<file path="src/rtl/asrm_bus_arbiter.sv">
// asrm_bus_arbiter
// Two-requester arbiter for a single shared peripheral bus.
// Round-robin tie break: the requester that was not granted last wins.
// The grant is registered. Bus signals and read data follow the owner combinationally.
//
// Optional feature: define ASRM_ARB_TIMEOUT_EN to compile in a hold counter.
// With it, a waiting requester preempts the owner after max_hold cycles.
// Without it, the owner keeps the bus for as long as it requests it.
//
// Parameters
//   word_size      : data bus width
//   base_addr_size : address bus width
//   max_hold       : longest grant while the other side waits, 2..255
//                    (used only with ASRM_ARB_TIMEOUT_EN)
// Ports
//   clk                     : clock, rising edge
//   reset                   : asynchronous, active-low reset
//   req_a/req_b             : access requests
//   addr_a/addr_b           : requester addresses
//   write_en_a/write_en_b   : requester write strobes
//   wdata_a/wdata_b         : requester write data
//   grant_a/grant_b         : registered grants, never both high
//   rdata_a/rdata_b         : read data, zero unless that requester owns the bus
//   enable, write_en, addr, data_in : shared peripheral bus, zero when idle
//   data_out                : OR-combined peripheral read data
module asrm_bus_arbiter #(
  parameter int word_size      = 16,
  parameter int base_addr_size = 16,
  parameter int max_hold       = 8
) (
  input  logic                      clk,
  input  logic                      reset,
  input  logic                      req_a,
  input  logic                      req_b,
  input  logic [base_addr_size-1:0] addr_a,
  input  logic [base_addr_size-1:0] addr_b,
  input  logic                      write_en_a,
  input  logic                      write_en_b,
  input  logic [word_size-1:0]      wdata_a,
  input  logic [word_size-1:0]      wdata_b,
  output logic                      grant_a,
  output logic                      grant_b,
  output logic [word_size-1:0]      rdata_a,
  output logic [word_size-1:0]      rdata_b,
  output logic                      enable,
  output logic                      write_en,
  output logic [base_addr_size-1:0] addr,
  output logic [word_size-1:0]      data_in,
  input  logic [word_size-1:0]      data_out
);

  typedef enum logic [1:0] {
    IDLE  = 2'd0,
    OWN_A = 2'd1,
    OWN_B = 2'd2
  } state_t;

  state_t state_reg, state_next;
  // 1 = B was granted last. The reset value is B, so A wins the first tie.
  logic   last_owner_b_reg;
  logic   preempt_a, preempt_b;

`ifdef ASRM_ARB_TIMEOUT_EN
  localparam logic [7:0] HOLD_LIMIT = 8'(max_hold - 1);
  logic [7:0] hold_cnt_reg;

  assign preempt_a = (state_reg == OWN_A) && req_b && (hold_cnt_reg == HOLD_LIMIT);
  assign preempt_b = (state_reg == OWN_B) && req_a && (hold_cnt_reg == HOLD_LIMIT);

  // Counts only the cycles during which the other side is kept waiting.
  always_ff @(posedge clk or negedge reset) begin
    if (!reset) begin
      hold_cnt_reg <= 8'd0;
    end else if ((state_next != state_reg) && (state_next != IDLE)) begin
      hold_cnt_reg <= 8'd0;
    end else if (((state_reg == OWN_A) && req_b) || ((state_reg == OWN_B) && req_a)) begin
      if (hold_cnt_reg != 8'hFF) begin
        hold_cnt_reg <= hold_cnt_reg + 8'd1;
      end
    end
  end
`else
  assign preempt_a = 1'b0;
  assign preempt_b = 1'b0;
`endif

  always_ff @(posedge clk or negedge reset) begin
    if (!reset) begin
      state_reg        <= IDLE;
      last_owner_b_reg <= 1'b1;
    end else begin
      state_reg <= state_next;
      if (state_next != state_reg) begin
        if (state_next == OWN_A) begin
          last_owner_b_reg <= 1'b0;
        end else if (state_next == OWN_B) begin
          last_owner_b_reg <= 1'b1;
        end
      end
    end
  end

  always_comb begin
    state_next = state_reg;
    case (state_reg)
      IDLE: begin
        if (req_a && req_b) begin
          state_next = last_owner_b_reg ? OWN_A : OWN_B;
        end else if (req_a) begin
          state_next = OWN_A;
        end else if (req_b) begin
          state_next = OWN_B;
        end
      end
      // On release the bus goes straight to a waiting requester, with no idle cycle.
      OWN_A: begin
        if (!req_a) begin
          state_next = req_b ? OWN_B : IDLE;
        end else if (preempt_a) begin
          state_next = OWN_B;
        end
      end
      OWN_B: begin
        if (!req_b) begin
          state_next = req_a ? OWN_A : IDLE;
        end else if (preempt_b) begin
          state_next = OWN_A;
        end
      end
      default: state_next = IDLE;
    endcase
  end

  assign grant_a = (state_reg == OWN_A);
  assign grant_b = (state_reg == OWN_B);

  // Bus mux. The outputs are derived from the state register, so an
  // asynchronous reset drops the access at once.
  always_comb begin
    enable   = 1'b0;
    write_en = 1'b0;
    addr     = '0;
    data_in  = '0;
    rdata_a  = '0;
    rdata_b  = '0;
    case (state_reg)
      OWN_A: begin
        enable   = req_a;
        write_en = write_en_a;
        addr     = addr_a;
        data_in  = wdata_a;
        rdata_a  = data_out;
      end
      OWN_B: begin
        enable   = req_b;
        write_en = write_en_b;
        addr     = addr_b;
        data_in  = wdata_b;
        rdata_b  = data_out;
      end
      default: ;
    endcase
  end

endmodule

</file>
<file path="config.mk">
export PLATFORM = ihp-sg13g2
export DESIGN_NAME = asrm_bus_arbiter
export DESIGN_NICKNAME = d
export VERILOG_FILES = /design/src/rtl/asrm_bus_arbiter.sv
export SDC_FILE = /design/constraint.sdc
export NUM_CORES = 1
export LEC_CHECK = 0
export ABC_CLOCK_PERIOD_IN_PS = 800
export BUFFER_PORTS_ARGS = -buffer_cell sg13g2_buf_2
export CORE_MARGIN = 30
export CORE_UTILIZATION = 31
export CTS_BUF_LIST = sg13g2_buf_8 sg13g2_buf_16
export DETAILED_ROUTE_END_ITERATION = 16
export GPL_ROUTABILITY_DRIVEN = 0
export PLACE_DENSITY = 0.81
export SYNTH_ARGS = -nofsm -noshare
export SYNTH_HDL_FRONTEND = slang
export SYNTH_SLANG_ARGS = --single-unit
</file>
<file path="constraint.sdc">
create_clock -name clk -period 0.8 [get_ports clk]
set_input_delay 0.08 -clock clk [delete_from_list [all_inputs] [get_ports clk]]
set_output_delay 0.08 -clock clk [all_outputs]
set_load 0.01 [all_outputs]
</file>
==> reports/results.ini <==
[outcome]
status=complete, but fails checks
violations=setup timing

[worst_setup_path]
worstPathArrival_ns=0.86
crit_path_start_kind=flop
worstPathRequired_ns=0.72
r2r_slack_ns=0.12
regToRegStartpoint=state_reg[0]
timing.rr.end=state_reg[0]
reg2regPathDepth=4
cp_top_family=buffers and inverters
path_class=flop to output pin
path_max_fanout=8
cpMaxStageDelayCell=dfrbpq_2
crit_path_end_kind=output pin
cp_num_buf_inv=5
crit_chain=buf_2, nor2b_2, buf_8, buf_16, a22oi_1, inv_1, buf_2
cpMostUsedCell=buf_2
critPathMaxStageDelay_ns=0.18

[layout]
area_delta_synth_final_pct=121.6
regArea_um2=150.6
antenna_cells=0
fillers=247
largest_register_ffs=2
final_nets=392
multiInputGateArea_um2=800.2
drive_above_1_share_pct=60.98
final_area_um2=3353

[clock_network]
clockBufferDepth=2
cts.clk_slew.worst_paths_ns=0.02
cts_made_buffers=3
cts_tree=built
clock_latency_ns=0.12
clkSinkCount=3
cts_max_level=1
root_buffer=buf_8
cts_hold_buffers=0

[synthesis]
yosysSeqAreaShare_pct=9.720
synth-seq-cells=3
synth_top_area_share_pct=24.40
synthTopCellsByCount=36 x inv_1, 34 x a22oi_1, 33 x and2_1
synth.avg_cell_area_um2=11.55
synthCells=131
synth_area_um2=1513
synth_cell_types=14
synth_nets=217
synth.area.top_cells=a22oi_1 24%, and2_1 20%, inv_1 13%, buf_8 12%, buf_16 12%
synth_area_leader_cell=a22oi_1
synth_ff_type=dfrbpq_1
yosysWarnings=1
synth.most_common_cell=inv_1

[global_route]
grt_pass1_wl_mm=12.23
antenna_found_initial=0
grt_pass1_vias=1406
grt.total_usage_pct=6.964
grt-ovfl-total=0
grt_max_degree=9

[power_and_ir_drop]
powerDensity_nw_per_um2=814.0
power_leakage_nw=127.6
vdd_drop_max_mv=6.158

[sta]
skew_ns=0.002546
fmax_mhz=1065
setup_violations=68
drv_fanout=0
relSlewSlack_pct=95.94
fin_crit_sh_pct=117.4
hold_violations=0
rsz0062_at_grt=true
tightestPinTransition_ns=0.1018
setup_ws_ns=-0.1391
drv_slew=0
period_minus_slack_ns=0.9391

[worst_hold_path]
hold_end=state_reg[1]
holdCritStartpoint=req_b
hold_path.class=input port to flop
holdPathStages=3

[floorplan]
tapCellCount=0
dieHeight_um=129.9
die-area_um2=16860
core-area_um2=4736
initial_utilization_pct=31.95
ios=154
dieWidth_um=129.9
rows=18

[flow_run]
drv_cap=0

[route]
wl_metal4_um=101
vias=1458
drc_errors=0
wl_mm=9.384
ant_nets=0
wl_metal3_mm=4.922
first_pass_iters=4
wl_per_cell_um=30.77
viasPerCell=4.780
dr.first_iter.drc_count=60
wl_metal2_mm=4.359

[placed_design]
dp_hpwl_mm=8.284
dp_worst_setup_slack_ns=-0.07362
io_buffers=153
placement.cell_area_um2=2852

## tightest hold or removal path: cells and delay by family
kind | cells | cell delay, ns
buffers and inverters | 2 | 0.12
AO/OA/AOI/OAI | 1 | 0.03
## power breakdown
part           switching, mW  internal [mW]
Clock                 0.0899          0.278
Combinational          0.841           1.22
Sequential            0.0304          0.271
Total                  0.961           1.77
## cells in the final DEF (no fill, tap or decap), drive strengths merged
master    n
o21ai     3
dfrbpq    3
nand3b    1
or2       2
nand3     2
buf     185
a22oi    34
a21oi     2
and2     33
inv      37
nor2b     3
## worst max-delay path by stage
stage            startpoint     endpoint  slack [ns]  depth (start not counted)
2_1_floorplan  state_reg[0]      addr[0]        0.07                          5
3_3_place_gp   state_reg[1]  data_in[15]       -0.03                          6
3_5_place_dp   state_reg[0]      addr[6]       -0.07                          6
4_1_cts        state_reg[0]      addr[6]       -0.13                          6
5_1_grt        state_reg[0]       enable       -0.18                          6
6_report       state_reg[0]      addr[6]       -0.14                          7
## layer usage
layer,track usage [%],share of wire [%],up-vias
Metal2,15.19,46,659
Metal4,0,1.1,0
Metal1,-,-,773
Metal5,0,0,-
Metal3,12.87,52,26
## metrics by stage
step                hold WS (ns)  setup TNS, ns  cells  total power, mW  util (%)
finish                    0.1400         -7.456    305            2.729     70.80
global route              0.1463         -9.946    305            2.872     70.80
CTS                       0.1343         -7.214    303            2.622     68.39
detailed placement        0.2645         -1.311    294            1.916     60.23
global placement          0.2618        -0.5951    294            1.887     60.23
floorplan                 0.1665              0    131            1.285         -
## final cells by class
class | count | share of cell area (%)
clock buffer | 3 | 2.110
clock inverter | 1 | 0.1623
inverter | 36 | 5.844
multi-input combinational | 80 | 23.86
sequential | 3 | 4.491
timing repair buffer | 182 | 63.53
## logic make-up (layout without fill, tap and decap cells)
kind of cell | after synthesis | count (layout) | share of synthesized area, %
DFF | 3 | 3 | 9.720
and+or+nand+nor | 41 | 41 | 25.44
AOI/OAI and AO/OA | 39 | 39 | 27.40
buffers and inverters | 48 | 222 | 37.44
## repair_timing
item / CTS / global route
gates resized for setup: 27 / 8
setup endpoints to repair: 68 / 68
pin swaps: 33 / 32
setup buffers: 5 / 2
Note: power is estimated with default switching activity, not from simulation.
